## src/rtl/div_rr_sched_if.sv

```systemverilog
// div_rr_sched_if: request/response bus between requesters and the divider scheduler
// Ports: req_valid/req_a/req_b (requester -> scheduler), req_ready (one-hot grant),
//   rsp_valid (one-hot result strobe), rsp_q (Q16.16 result), rsp_div0/rsp_tmo (error flags)
interface div_rr_sched_if #(
  parameter int NREQ  = 4,
  parameter int WIDTH = 32
);
  logic [NREQ-1:0]       req_valid;
  logic [NREQ-1:0]       req_ready;
  logic [NREQ*WIDTH-1:0] req_a;
  logic [NREQ*WIDTH-1:0] req_b;
  logic [NREQ-1:0]       rsp_valid;
  logic [WIDTH-1:0]      rsp_q;
  logic                  rsp_div0;
  logic                  rsp_tmo;
  modport master (output req_valid, req_a, req_b, input req_ready, rsp_valid, rsp_q, rsp_div0, rsp_tmo);
  modport slave  (input req_valid, req_a, req_b, output req_ready, rsp_valid, rsp_q, rsp_div0, rsp_tmo);
endinterface

```

## src/rtl/div_rr_sched.sv

```systemverilog
// div_rr_sched: round-robin scheduler sharing one sequential Q16.16 divider among NREQ requesters
// Ports: clk, rst_n (async active-low); bus (slave side of div_rr_sched_if) carries requests and
//   one-hot results; busy_o high outside IDLE; div_valid_o/div_a_o/div_b_o drive the divider,
//   div_valid_i/div_q_i return its result.
module div_rr_sched #(
  parameter int NREQ     = 4,
  parameter int WIDTH    = 32,
  parameter int DIV_ITER = 48,
  parameter int TIMEOUT  = 64
) (
  input  logic             clk,
  input  logic             rst_n,
  div_rr_sched_if.slave    bus,
  output logic             busy_o,
  output logic             div_valid_o,
  output logic [WIDTH-1:0] div_a_o,
  output logic [WIDTH-1:0] div_b_o,
  input  logic             div_valid_i,
  input  logic [WIDTH-1:0] div_q_i
);
  localparam int PW = $clog2(NREQ);
  localparam int CW = $clog2(TIMEOUT > DIV_ITER + 2 ? TIMEOUT : DIV_ITER + 3);
  typedef enum logic [1:0] {IDLE, ISSUE, WAIT, DONE} state_t;
  state_t           st;
  logic [PW-1:0]    ptr, own, gnt;
  logic [CW-1:0]    cnt;
  logic [NREQ-1:0]  above;
  logic [WIDTH-1:0] a_sel, b_sel;
  always_comb begin
    above = '0;
    gnt   = '0;
    a_sel = '0;
    b_sel = '0;
    for (int k = 0; k < NREQ; k++) above[k] = bus.req_valid[k] && (k >= int'(ptr));
    for (int k = NREQ - 1; k >= 0; k--) if (bus.req_valid[k]) gnt = PW'(k);
    for (int k = NREQ - 1; k >= 0; k--) if (above[k]) gnt = PW'(k);
    for (int k = 0; k < NREQ; k++) begin
      if (k == int'(gnt)) begin
        a_sel = bus.req_a[k*WIDTH +: WIDTH];
        b_sel = bus.req_b[k*WIDTH +: WIDTH];
      end
    end
  end
  assign bus.req_ready = (st == IDLE && |bus.req_valid) ? NREQ'(1) << gnt : '0;
  always_ff @(posedge clk or negedge rst_n) begin
    if (!rst_n) begin
      st            <= IDLE;
      ptr           <= '0;
      own           <= '0;
      cnt           <= '0;
      busy_o        <= 1'b0;
      div_valid_o   <= 1'b0;
      div_a_o       <= '0;
      div_b_o       <= '0;
      bus.rsp_valid <= '0;
      bus.rsp_q     <= '0;
      bus.rsp_div0  <= 1'b0;
      bus.rsp_tmo   <= 1'b0;
    end else begin
      case (st)
        IDLE: if (|bus.req_valid) begin
          own    <= gnt;
          ptr    <= (gnt == PW'(NREQ - 1)) ? '0 : gnt + 1'b1;
          busy_o <= 1'b1;
          if (b_sel == '0) begin
            st            <= DONE;
            bus.rsp_q     <= '1;
            bus.rsp_div0  <= 1'b1;
            bus.rsp_valid <= NREQ'(1) << gnt;
          end else begin
            st          <= ISSUE;
            div_valid_o <= 1'b1;
            div_a_o     <= a_sel;
            div_b_o     <= b_sel;
          end
        end
        ISSUE: begin
          st          <= WAIT;
          div_valid_o <= 1'b0;
          cnt         <= '0;
        end
        WAIT: if (div_valid_i) begin
          st            <= DONE;
          bus.rsp_q     <= div_q_i;
          bus.rsp_valid <= NREQ'(1) << own;
        end else if (cnt == CW'(TIMEOUT - 1)) begin
          st            <= DONE;
          bus.rsp_q     <= '0;
          bus.rsp_tmo   <= 1'b1;
          bus.rsp_valid <= NREQ'(1) << own;
        end else begin
          cnt <= cnt + 1'b1;
        end
        DONE: begin
          st            <= IDLE;
          busy_o        <= 1'b0;
          bus.rsp_valid <= '0;
          bus.rsp_div0  <= 1'b0;
          bus.rsp_tmo   <= 1'b0;
        end
        default: st <= IDLE;
      endcase
    end
  end
endmodule

```

## src/flat_wrapper.sv

```systemverilog
// flat-port wrapper written by rule: the top's interface ports become plain ports
module div_rr_sched_flat 
#(
  parameter int NREQ     = 4,
  parameter int WIDTH    = 32,
  parameter int DIV_ITER = 48,
  parameter int TIMEOUT  = 64
)
  (clk, rst_n, busy_o, div_valid_o, div_a_o, div_b_o, div_valid_i, div_q_i, bus_req_valid, bus_req_a, bus_req_b, bus_req_ready, bus_rsp_valid, bus_rsp_q, bus_rsp_div0, bus_rsp_tmo);
  div_rr_sched_if #(.NREQ(NREQ), .WIDTH(WIDTH)) bus_i ();
  input  logic clk;
  input  logic rst_n;
  output logic busy_o;
  output logic div_valid_o;
  output logic [WIDTH-1:0] div_a_o;
  output logic [WIDTH-1:0] div_b_o;
  input  logic div_valid_i;
  input  logic [WIDTH-1:0] div_q_i;
  input wire logic [$bits(bus_i.req_valid)-1:0] bus_req_valid;
  input wire logic [$bits(bus_i.req_a)-1:0] bus_req_a;
  input wire logic [$bits(bus_i.req_b)-1:0] bus_req_b;
  output wire logic [$bits(bus_i.req_ready)-1:0] bus_req_ready;
  output wire logic [$bits(bus_i.rsp_valid)-1:0] bus_rsp_valid;
  output wire logic [$bits(bus_i.rsp_q)-1:0] bus_rsp_q;
  output wire logic [$bits(bus_i.rsp_div0)-1:0] bus_rsp_div0;
  output wire logic [$bits(bus_i.rsp_tmo)-1:0] bus_rsp_tmo;
  assign bus_i.req_valid = bus_req_valid;
  assign bus_i.req_a = bus_req_a;
  assign bus_i.req_b = bus_req_b;
  assign bus_req_ready = bus_i.req_ready;
  assign bus_rsp_valid = bus_i.rsp_valid;
  assign bus_rsp_q = bus_i.rsp_q;
  assign bus_rsp_div0 = bus_i.rsp_div0;
  assign bus_rsp_tmo = bus_i.rsp_tmo;
  div_rr_sched #(.NREQ(NREQ), .WIDTH(WIDTH), .DIV_ITER(DIV_ITER), .TIMEOUT(TIMEOUT)) u_core (.clk(clk), .rst_n(rst_n), .bus(bus_i), .busy_o(busy_o), .div_valid_o(div_valid_o), .div_a_o(div_a_o), .div_b_o(div_b_o), .div_valid_i(div_valid_i), .div_q_i(div_q_i));
endmodule
```

## config.mk

```make
export PLATFORM = asap7
export DESIGN_NAME = div_rr_sched_flat
export DESIGN_NICKNAME = d
export VERILOG_FILES = /design/src/rtl/div_rr_sched_if.sv /design/src/rtl/div_rr_sched.sv /design/src/flat_wrapper.sv
export SDC_FILE = /design/constraint.sdc
export NUM_CORES = 1
export LEC_CHECK = 0
export BUFFER_PORTS_ARGS = -buffer_cell BUFx2_ASAP7_75t_R
export CAP_MARGIN = 20
export CORE_MARGIN = 2
export CORE_UTILIZATION = 53
export CORNER = WC
export DETAILED_ROUTE_END_ITERATION = 6
export GPL_TIMING_DRIVEN = 0
export PLACE_DENSITY = 0.89
export SKIP_CTS_REPAIR_TIMING = 1
export SLEW_MARGIN = 20
export SYNTH_ARGS = -nofsm -noshare
export SYNTH_HDL_FRONTEND = slang
export SYNTH_SLANG_ARGS = --single-unit
```

## constraint.sdc

```tcl
# times in ps, capacitances in fF
create_clock -name clk -period 1950 [get_ports clk]
set_input_delay 97.5 -clock clk [delete_from_list [all_inputs] [get_ports clk]]
set_output_delay 97.5 -clock clk [all_outputs]
set_load 1 [all_outputs]
```

# == After elaboration in Yosys (flattened, before gate mapping) ==
# Cells that the tools add are included.
# word_totals
reg_bits,116
inputBits,295
out_inout_bits,108
elab_cells,105
# op_classes
add_sub_neg,2
order_cmp,3
n_eq_ne,15
shifts,2
muxes,46
bitwise,1
n_reduce_logical,24
# op_table
cell,count
32-bit 2-to-1 mux,12
32-bit case mux with 2 select lines,1
32-bit zero test,1
2-bit 2-to-1 mux,12
4-bit 2-to-1 mux,5
3-bit AND reduction,5
6-bit 2-to-1 mux,2
4-bit case mux with 3 select lines,1
6-bit case mux with 2 select lines,1
"2-bit != test, second input constant",5
2-bit nonzero test,5
1-bit case mux with 2 select lines,4
2-bit case mux with 4 select lines,1
4-bit AND reduction,2
"1-bit by 2-bit left shift with 4-bit output, first input constant",2
1-bit 2-to-1 mux,7
"6-bit by 1-bit adder with 6-bit output, second input constant",1
"2-bit == test, second input constant",3
"6-bit == test, second input constant",1
2-bit AND reduction,3
"2-bit == test, first input constant",2
"1-bit by 2-bit >= comparator with 1-bit output, first input constant",2
1-bit logical AND,4
2-bit zero test,2
9 further kinds,9

# == Longest topological paths before layout ==
# Gate-level depths: netlist (run 1).
# logic_depth
depth_word,16
ltp_mapped,13
ltp_nobuf,9

# == Worst setup path before layout (run 1) ==
# OpenSTA, ideal clock, no wires.
# synth_path
path_kind,flip-flop to flip-flop
start,register u_core.ptr[1]
end,register u_core.bus.rsp_q[10] (netlist name)
setup_time_ps,39.3
arrival_ps,678.8
required_time_ps,1910.7
setup_slack_ps,1231.9
stages_incl_launch_ff,14
path_buffers,4
period_less_slack_ps,718.1
cell_sequence,DFFASRHQNx1 > BUFx12f > AND2x4 > OA21x2 > BUFx6f > OA21x2 > OR4x1 > OR5x1 > OR3x1 > OR4x1 > AO221x1 > BUFx6f > BUFx12f > AOI22x1
# synth_between
elab_chain_len,13
elab_cells_between_ends,20
cone_classes,order compare (3); eq/ne (4); mux (7); reduce/logical (6)
# synth_rtl
element,line_no,source
from (decl),div_rr_sched.sv:25,"logic [PW-1:0] ptr, own, gnt;"
from (signal assigned),div_rr_sched.sv:63,ptr <= (gnt == PW'(NREQ - 1)) ? '0 : gnt + 1'b1;
2-bit >= comparator,div_rr_sched.sv:34,for (int k = 0; k < NREQ; k++) above[k] = bus.req_valid[k] && (k >= int'(ptr));
1-bit logical AND,div_rr_sched.sv:34,
2-bit 2-to-1 mux (2 in series),div_rr_sched.sv:36,for (int k = NREQ - 1; k >= 0; k--) if (above[k]) gnt = PW'(k);
2-bit 2-to-1 mux *,div_rr_sched.sv:36,
2-bit zero test,div_rr_sched.sv:38,if (k == int'(gnt)) begin
32-bit 2-to-1 mux (3 in series),div_rr_sched.sv:38,
32-bit 2-to-1 mux *,div_rr_sched.sv:38,
32-bit zero test *,div_rr_sched.sv:65,if (b_sel == '0) begin
2-bit != test (no line) *,n/a,
4-bit AND reduction (no line) *,n/a,
# Every way passes the cells marked *; elsewhere a longest branch is shown, timed or not.
# A chain may end at the register's enable or synchronous reset.

# == Worst setup path in the final report (run 1) ==
# layout_path
start,register u_core.ptr[1]
end,register u_core.bus.rsp_q[26] (netlist name)
# layout_between
elab_chain_len,13
elab_cells_between_ends,20
cone_classes,order compare (3); eq/ne (4); mux (7); reduce/logical (6)
# layout_rtl
element,line_no
2-bit >= comparator,div_rr_sched.sv:34
1-bit logical AND,div_rr_sched.sv:34
2-bit 2-to-1 mux (2 in series),div_rr_sched.sv:36
2-bit 2-to-1 mux *,div_rr_sched.sv:36
2-bit zero test,div_rr_sched.sv:38
32-bit 2-to-1 mux (3 in series),div_rr_sched.sv:38
32-bit 2-to-1 mux *,div_rr_sched.sv:38
32-bit zero test *,div_rr_sched.sv:65
2-bit != test (no line) *,n/a
4-bit AND reduction (no line) *,n/a
# Marks and branches as above.

==> results of run 1 <==
-- area by class of cell --
class	count	area [um2]
fillers	1076	48.0
inverters	119	5.25
flip-flops and latches	116	44.0
repair buffers	402	30.1
well taps	104	3.03
multi-input cells	472	52.8
clock inverters	5	0.394
tie cells	116	5.07
plain buffers	68	6.58
clock buffers	27	4.96
-- flip-flops by register name, summed over array words and instances (netlist names), 2 cells and up --
signal,flops
u_core.bus.rsp_q,32
u_core.div_a_o,32
u_core.div_b_o,32
u_core.cnt,6
u_core.bus.rsp_valid,4
u_core.own,2
u_core.ptr,2
u_core.st,2
-- layout by cell type, fill, tap and decap left out, drive strengths merged, types with 2 or more instances in the layout --
cell type	netlist	layout
BUF	68	497
INV	119	124
DFFASRHQN	116	116
TIEHI	1	116
NAND2	101	101
OA21	82	82
AO21	57	57
AO222	48	48
AOI22	33	33
OA211	26	26
OR4	24	24
AND2	24	24
OR3	11	11
AOI21	10	10
AO22	9	9
AND3	5	5
NOR3	5	5
AOI211	5	5
AO32	5	5
NOR2	5	5
OR5	5	5
OAI21	4	4
OA31	3	3
AO221	3	3
OR2	2	2
AO31	2	2
-- power groups by stage --
stage               logic (mW)  registers [mW]  clock network, mW
floorplan                0.161           0.117                  0
global placement         0.221           0.119                  0
detailed placement       0.224           0.120                  0
CTS                      0.225           0.119             0.0640
global route             0.235           0.120             0.0661
finish                   0.225           0.119             0.0638
-- tightest hold or removal path, cell delays in order --
cell and delay (ps):
BUFx2 24, NAND2x1 15, AOI22x1 15
-- cell families (layout without fill, tap and decap cells) --
kind of cell,after synthesis,in the layout
buffers and inverters,187,621
AND/OR/NAND/NOR,183,183
other,1,116
AO/OA/AOI/OAI,289,289
flip-flops,116,116
-- metal layers --
metal  up-vias  global-route usage [%]  part of all wire (%)
M7           -                   0.150                  0.13
M6           2                       0                     0
M5           2                    7.61                   9.1
M4         281                    9.28                    19
M3        1149                    25.0                    44
M2        5515                    25.9                    28
M1        3723                       -                     -
-- worst min path at each step --
stage / startpoint / endpoint / slack, ps / depth (start not counted)
global route: div_q_i[3] / u_core.bus.rsp_q[3] / 1 / 3
finish: div_q_i[4] / u_core.bus.rsp_q[4] / 8 / 3
global placement: u_core.bus.rsp_q[3] / u_core.bus.rsp_q[3] / 82 / 1
CTS: rst_n / u_core.bus.rsp_q[22] / -30 / 1
detailed placement: u_core.bus.rsp_q[6] / u_core.bus.rsp_q[6] / 83 / 1
floorplan: rst_n / u_core.bus.rsp_div0 / 69 / 0
==> impl_metrics.toml, run 1 <==
[worst_setup_path]
r2r_setup_slack_ps = 1159
cp-startpoint = "u_core.ptr[1]"
cp_num_cells = 13
crit_buf_inv = 5
timing.critical_path.to = "u_core.bus.rsp_q[26]"
worst_ep_required_time_ps = 2032
cp_slowest_stage_delay_ps = 103
crit_type = "flop to flop"
rr_startpoint = "u_core.ptr[1]"
critPathArrivalTime_ps = 874
rr_worst_depth = 13
startpoint_type = "flop"
cp_slowest_cell = "DFFASRHQNx1"
cp_max_fo = 10
path_delay_family = "compound AO/OA/AOI/OAI gates"
crit_path_end_kind = "flop"
crit_chain = "BUFx12f > INVx3 > AOI21x1 > OA21x2 > BUFx2 > AO222x2 > OR4x1 > OR3x1 > OR4x1 > AO221x1 > BUFx6f > BUFx12f > AOI22x1"
rr_endpoint = "u_core.bus.rsp_q[26]"

[timing]
tightestPinTransition_ps = 151
fin_ws_ps = 1159
rsz0062_at_grt = "false"
fin_crit_ps = 791
hold_viol_final = 0
skew_ps = 8.91
post-route-period-util_pct = 40.6
setup_viol = 0
slew_viol_final = 0
final.setup.tns_ps = 0
worst_slew_margin_rel_pct = 52.9
fmax_mhz = 1260
whs_ps = 7.61

[cts]
cts_buffer_depth = 2
clk_latency_ps = 122
htree_levels = 4
tritoncts = "done"
numCtsBuffers = 17
clockRootBuffer = "BUFx4"
cts_num_sinks = 116
clk_pin_slew_ps = 21

[pwr]
leakagePower_nw = 1520
cellPowerDensity_nw_per_um2 = 2680
combPwrFrac_pct = 55.2
swShare_pct = 37.0
intPower_uw = 255
finalPower_uw = 408
pwr-share-clk_pct = 15.6
ir_drop_mv = 0.912
p_sw_uw = 151
pwr-share-seq_pct = 29.1

[placement]
dp.cells = 1395
numPortBuffers = 398
place_area_um2 = 147
place_hpwl_mm = 3.26
place_ws_ps = 1167
place_congestion = 0.634

[floorplan]
ios = 403
die_y_um = 18.3
start_util_pct = 54.3
fp.dieW_um = 18.3
dieArea_um2 = 335
core_um2 = 200
rows = 52

[yosys]
ys_seq_elements = 116
synth-async-reset-ratio_pct = 100
yosys.area_share.adder_pct = 0
synth_top_area_share_pct = 40.5
synth_xor_area_share_pct = 0
yosysWarnings = 1
synth-compound-area-share_pct = 32.9
synth_area_leader_cell = "DFFASRHQNx1"
syn_area_um2 = 109
synth_most_common_cell = "INVx1"
synth_cell_types = 38
yosysSeqAreaShare_pct = 40.5
synth_commonest_cells = "117 x INVx1, 116 x DFFASRHQNx1, 101 x NAND2x1, 82 x OA21x2, 57 x AO21x1"
synthSimpleGateAreaFrac_pct = 15.7
synth_ff_type = "DFFASRHQNx1"
synth_area_leaders = "DFFASRHQNx1 40%, NAND2x1 8.1%, AO222x2 7.7%"
syn_inst = 776
synth_comb_area_leader = "compound AO/OA/AOI/OAI gates"
syn_avg_cell_area_um2 = 0.140

[grt]
grt_first_pass_wirelength_mm = 5.74
grt-ovfl-total = 0
grt_max_degree = 48
grt_pass1_vias = 9666
grt_usage_pct = 13.6

[job]
maxCapViolCount = 0

[route]
drc = 0
wl_m3_mm = 1.75
final_antenna_net_count = 0
wirelength_m2_mm = 1.11
wl_m4_um = 734
wl_per_cell_um = 2.77
viasPerCell = 7.47
drt_iter0_markers = 313
wl_mm = 3.96
drt_first_pass_iters = 4
vias = 10700

[cells_and_area]
fin_nets = 1607
drive_above_1_share_pct = 52.4
fin_util_pct = 76.0
antennaDiodeCount = 0
final_area_um2 = 152
layoutNonFillerInstCount = 1429
syn_to_final_growth_pct = 40.1

[worst_hold_path]
worstHoldPathType = "input pin to flop"

[outcome]
status = "completed"
Note: power is estimated with default switching activity, not from simulation.
==> run 2, diff against run 1 <==
--- a/config.mk
+++ b/config.mk
@@ -5,14 +5,15 @@
 export SDC_FILE = /design/constraint.sdc
 export NUM_CORES = 1
 export LEC_CHECK = 0
+export ABC_AREA = 1
 export BUFFER_PORTS_ARGS = -buffer_cell BUFx2_ASAP7_75t_R
 export CAP_MARGIN = 20
 export CORE_MARGIN = 2
-export CORE_UTILIZATION = 53
+export CORE_UTILIZATION = 47
 export CORNER = WC
 export DETAILED_ROUTE_END_ITERATION = 6
 export GPL_TIMING_DRIVEN = 0
-export PLACE_DENSITY = 0.89
+export PLACE_DENSITY = 0.8
 export SKIP_CTS_REPAIR_TIMING = 1
 export SLEW_MARGIN = 20
 export SYNTH_ARGS = -nofsm -noshare
==> constraint.sdc (replaced) <==
# times in ps, capacitances in fF
create_clock -name clk -period 720 [get_ports clk]
set_input_delay 36 -clock clk [delete_from_list [all_inputs] [get_ports clk]]
set_output_delay 36 -clock clk [all_outputs]
set_load 1 [all_outputs]
==> run 2 against run 1 <==
Against the previous run:
- routed wire length rose by 25%
- highest routed layer is now M5
- critical path depth rose by 3
- largest power group unchanged
- via count rose by 28%
- global-route usage fell by 1.9 points
- combinational power rose to 4.3 times the previous value
- maximum frequency rose by 9.9%
- die area rose by 34%
==> impl_metrics.toml, run 2 <==
[timing]
rsz0062_at_grt = "true"
tightestPinTransition_ps = 110
setup_viol = 0
fmax_mhz = 1390
post-route-period-util_pct = 100
worst_slew_margin_rel_pct = 65.6
skew_ps = 10.5
slew_viol_final = 0
fin_crit_ps = 720
hold_viol_final = 0

[yosys]
yosysSeqAreaShare_pct = 31.6
synth_ff_type = "DFFASRHQNx1"
syn_avg_cell_area_um2 = 0.129
ys_seq_elements = 116
syn_area_um2 = 139
synth_area_leader_cell = "DFFASRHQNx1"
synth-async-reset-ratio_pct = 100
yosysWarnings = 1
synth_commonest_cells = "176 x NAND2x1, 152 x INVx1, 130 x OAI21x1, 122 x NAND3x1, 116 x DFFASRHQNx1"
syn_inst = 1079
synth_cell_types = 25
synth_most_common_cell = "NAND2x1"
synth_top_area_share_pct = 31.6
synth_area_leaders = "DFFASRHQNx1 32%, NAND3x1 14%, NAND2x1 11%"

[worst_setup_path]
cp-startpoint = "u_core.ptr[1]"
rr_worst_depth = 16
crit_type = "flop to flop"
startpoint_type = "flop"
rr_startpoint = "u_core.ptr[1]"
r2r_setup_slack_ps = 0.3
critPathArrivalTime_ps = 812
crit_path_end_kind = "flop"
cp_max_fo = 10
rr_endpoint = "u_core.div_b_o[10]"
worst_ep_required_time_ps = 812

[placement]
numPortBuffers = 401
place_congestion = 0.602
place_hpwl_mm = 3.76
dp.cells = 1724

[cells_and_area]
layout_common_cells = "647 x BUFx2, 174 x NAND2x1, 150 x INVx1"
drive_above_1_share_pct = 42.8
nFillCells = 1364
reg_top3 = "u_core.bus.rsp_q (32), u_core.div_a_o (32), u_core.div_b_o (32)"
layoutNonFillerInstCount = 1989
antennaDiodeCount = 0
mostFrequentLayoutCell = "BUFx2"
fin_nets = 2145
syn_to_final_growth_pct = 49.2

[worst_hold_path]
min_from = "bus_req_b[88]"
holdPathEnd = "u_core.div_b_o[24]"
worstHoldPathType = "input pin to flop"
whs_path_depth = 6

[route]
final_antenna_net_count = 0
drc = 0
wl_per_cell_um = 2.49
vias = 13700
drt_iter0_markers = 267
wl_m3_mm = 2.29
wirelength_m2_mm = 1.46
drt_first_pass_iters = 4
wl_mm = 4.95
viasPerCell = 6.87
wl_m4_um = 937

[floorplan]
die_y_um = 21.2
ios = 403
dieArea_um2 = 449
start_util_pct = 47.7
rows = 63
fp.dieW_um = 21.2
core_um2 = 291

[pwr]
cellPowerDensity_nw_per_um2 = 6900
finalPower_mw = 1.43
leakagePower_nw = 2070
ir_drop_mv = 3.07

[grt]
grt-ovfl-total = 0
grt_first_pass_wirelength_mm = 6.63
grt_usage_pct = 11.7
grt_max_degree = 45
grt_pass1_vias = 11400

[cts]
clk_latency_ps = 125
numCtsBuffers = 17
cts_buffer_depth = 2
htree_levels = 4
clockRootBuffer = "BUFx4"
clk_pin_slew_ps = 25
cts_num_sinks = 116
tritoncts = "done"

[outcome]
status = "completed"

[job]
maxCapViolCount = 0
==> run 2: cell count changes after synthesis, moves of 31 or more <==
cell | before | now
OAI21x1 | 4 | 130
NAND3x1 | 0 | 122
NOR2x1 | 4 | 107
OA21x2 | 82 | 3
NAND2x1 | 101 | 176
AO21x1 | 57 | 7
AO222x2 | 48 | 0
AOI21x1 | 10 | 58
INVx1 | 117 | 152
AOI22x1 | 33 | 2
==> run 2: logic make-up after synthesis <==
group	after synthesis	share of synthesized area, %
AND/OR/NAND/NOR	456	35.5
AO/OA/AOI/OAI	270	23.3
buffers and inverters	236	9.53
other	1	0.0315
flip-flops	116	31.6
==> run 2: worst max-delay path, stage by stage (launching register included) <==
cell         delay (ps)
DFFASRHQNx1         119
OAI21x1              48
NAND2x2              43
INVx4                43
BUFx4f               57
NAND3x1              23
NAND2x1              25
NOR2x1               32
NAND2x1              33
NOR2x1               25
NAND2x1              30
NOR2x2               30
AOI21x1              33
BUFx6f               34
BUFx4f               41
NOR2x1               31
AOI21x1              22
==> run 2: where the power goes <==
part           leakage, nW  internal, mW  switching, mW
clock                  102        0.0929         0.0801
sequential             276         0.258         0.0393
combinational         1690         0.419          0.539
==> run 2: per-stage QoR <==
step | cell area, um2 | hold WS, ps | worst slack, ps | TNS (ps) | utilization (%)
5_1_grt | 207 | 1.71 | -17.0 | -858 | 71.3
4_1_cts | 185 | -108 | -108 | -8306 | 63.4
2_1_floorplan | 144 | 7.75 | 24.8 | 0 | -
3_5_place_dp | 178 | 26.2 | -99.7 | -7633 | 61.2
3_3_place_gp | 177 | 75.1 | -98.0 | -7280 | 60.8
6_report | 207 | 4.18 | 0.303 | 0 | 71.3
==> run 2: worst max-delay path by stage <==
stage,end,slack (ps)
floorplan,u_core.div_a_o[0],25
global placement,u_core.div_a_o[27],-98
detailed placement,u_core.div_a_o[30],-100
CTS,u_core.div_a_o[30],-108
global route,u_core.div_b_o[26],-17
finish,u_core.div_b_o[10],0.3
==> run 2: per-layer routing <==
layer / GRT usage [%] / part of all wire [%]
M4: 8.99 / 19
M2: 23.0 / 29
M5: 4.16 / 5.3
M7: 0 / 0
M6: 0 / 0
M3: 21.7 / 46
==> run 2: area by class of cell <==
type                            count  area, um2  share of cell area [%]
Buffer                             81       10.5                    5.08
Clock buffer                       18       3.57                    1.72
Clock inverter                     14       2.90                    1.40
Inverter                          155       6.88                    3.32
Multi-Input combinational cell    726       82.4                    39.7
Sequential cell                   116       44.0                    21.2
Tap cell                          126       3.67                    1.77
Tie cell                          116       5.07                    2.45
Timing Repair Buffer              637       48.5                    23.4
==> run 3, diff against run 2 <==
--- a/config.mk
+++ b/config.mk
@@ -9,11 +9,11 @@
 export BUFFER_PORTS_ARGS = -buffer_cell BUFx2_ASAP7_75t_R
 export CAP_MARGIN = 20
 export CORE_MARGIN = 2
-export CORE_UTILIZATION = 47
+export CORE_UTILIZATION = 25
 export CORNER = WC
 export DETAILED_ROUTE_END_ITERATION = 6
 export GPL_TIMING_DRIVEN = 0
-export PLACE_DENSITY = 0.8
+export REMOVE_ABC_BUFFERS = 1
 export SKIP_CTS_REPAIR_TIMING = 1
 export SLEW_MARGIN = 20
 export SYNTH_ARGS = -nofsm -noshare
==> run 3 against run 2 <==
Against the previous run:
- the run now ends with setup timing unresolved
- flip-flop and latch count unchanged
- critical path depth up 14
- sequential share of layout area down 2.0 points
- combinational power up 21%
- design area up 10%
- sequential power about the same
- die area up 69%
- global-route usage down 4.6 points
- routed wire length up 0.12%
- first-iteration DRC count down 9.7%
- critical path type unchanged
- largest cell class unchanged
==> impl_metrics.toml, run 3 (same netlist as run 2, synthesis figures left out) <==
[cts]
clockRootBuffer = "BUFx8"
cts_buffer_depth = 2
cts_num_sinks = 116
htree_levels = 4
clk_latency_ps = 115
tritoncts = "done"
clk_pin_slew_ps = 19
numCtsBuffers = 17

[pwr]
ir_drop_mv = 1.98
pwr-share-clk_pct = 13.3
cellPowerDensity_nw_per_um2 = 7380
intPower_uw = 983
combPwrFrac_pct = 69.0
swShare_pct = 41.6
pwr-share-seq_pct = 17.7
leakagePower_nw = 2560
p_sw_uw = 701

[outcome]
violations = "setup timing"
status = "complete, but fails checks"

[cells_and_area]
antennaDiodeCount = 0
fin_nets = 2249
seq_area_um2 = 44.0
multi_input_area_um2 = 84.2
layout_common_cells = "676 x BUFx2, 166 x NAND2x1, 147 x INVx1"
nFillCells = 2479
reg_top3 = "u_core.bus.rsp_q (32), u_core.div_a_o (32), u_core.div_b_o (32)"
drive_above_1_share_pct = 47.2
mostFrequentLayoutCell = "BUFx2"
fin_util_pct = 41.9
layoutNonFillerInstCount = 2139
syn_to_final_growth_pct = 64.5
final_area_um2 = 229

[timing]
worst_slew_margin_rel_pct = 33.1
whs_ps = 4.47
fin_ws_ps = -220
fin_crit_ps = 940
setup_viol = 101
fmax_mhz = 1060
skew_ps = 7.37
rsz0062_at_grt = "true"
tightestPinTransition_ps = 214
post-route-period-util_pct = 131
slew_viol_final = 0
hold_viol_final = 0

[placement]
numPortBuffers = 402
place_area_um2 = 187
place_hpwl_mm = 3.96
place_congestion = 0.559
dp.cells = 1793
place_ws_ps = -539

[worst_hold_path]
worstHoldPathType = "input pin to flop"

[grt]
grt-ovfl-total = 0
grt_usage_pct = 7.14
grt_first_pass_wirelength_mm = 6.73
grt_pass1_vias = 11400
grt_max_degree = 48

[floorplan]
dieArea_um2 = 761
start_util_pct = 25.5
ios = 403
die_y_um = 27.6
fp.dieW_um = 27.6
core_um2 = 545
rows = 86

[worst_setup_path]
crit_type = "flop to flop"
crit_buf_inv = 18
cp_slowest_stage_delay_ps = 105
crit_top_cell = "BUFx12f"
path_delay_family = "buffers and inverters"
crit_path_end_kind = "flop"
critPathArrivalTime_ps = 1019
worst_ep_required_time_ps = 798
cp_slowest_cell = "DFFASRHQNx1"
startpoint_type = "flop"
cp_max_fo = 7

[route]
drt_first_pass_iters = 4
final_antenna_net_count = 0
wl_mm = 4.96
wl_m4_um = 752
wl_per_cell_um = 2.32
viasPerCell = 6.34
drt_iter0_markers = 241
wirelength_m2_mm = 1.69
wl_m3_mm = 2.28
vias = 13600
drc = 0

[job]
maxCapViolCount = 0
-- run 3: changes by cell type in the layout (fill, tap and decap cells not counted), sizes merged --
cell     before  now
INV         163  167
CKINVDC       6    1
BUF         736  841
-- run 3: final cells by class --
cell class,instances,share of cell area [%]
tap,172,2.19
sequential,116,19.2
tie,116,2.22
inverter,155,3.10
clock inverter,13,0.619
timing repair buffer,822,33.3
multi-input combinational,726,36.8
clock buffer,19,2.49
-- run 3: power by group through the flow --
stage               sequential (mW)  combinational [mW]  clock, mW
detailed placement            0.303               0.890          0
finish                        0.298                1.16      0.224
CTS                           0.300               0.892      0.228
global placement              0.302               0.847          0
floorplan                     0.298               0.650          0
global route                  0.303                1.22      0.235
-- run 3: final timing paths --
kind	slack (ps)	start	endpoint	cells past startpoint
hold reg to reg	81	u_core.div_a_o[19]	u_core.div_a_o[19]	1
min in group asynchronous	20	rst_n	u_core.bus.rsp_q[9]	5
max in group asynchronous	586	rst_n	u_core.div_b_o[0]	6
setup reg to reg	-220	u_core.ptr[0]	u_core.div_a_o[20]	30
setup / recovery	-220	u_core.ptr[0]	u_core.div_a_o[20]	30
hold / removal	4	div_q_i[28]	u_core.bus.rsp_q[28]	5
-- run 3: per-layer routing --
layer,vias up,track usage [%],share of wire (%)
M3,965,13.3,46
M4,193,5.83,15
M6,0,0,0
M5,0,2.40,4.7
M7,-,0,0
M1,5195,-,-
M2,7203,13.8,34
-- run 3: worst register-to-register path, delay by kind of cell, from the launching register on --
family                 cells  stage delay [ps]
AND/OR/NAND/NOR            8              176
AO/OA/AOI/OAI              4               98
flip-flops                 1              105
buffers and inverters     18              525
-- run 3: metrics by stage --
stage,power (mW),TNS (ps)
after detailed placement,1.19,-37634
after floorplan,0.948,-126968
final,1.69,-13897
after CTS,1.42,-38217
after global placement,1.15,-180192
after global routing,1.76,-16802
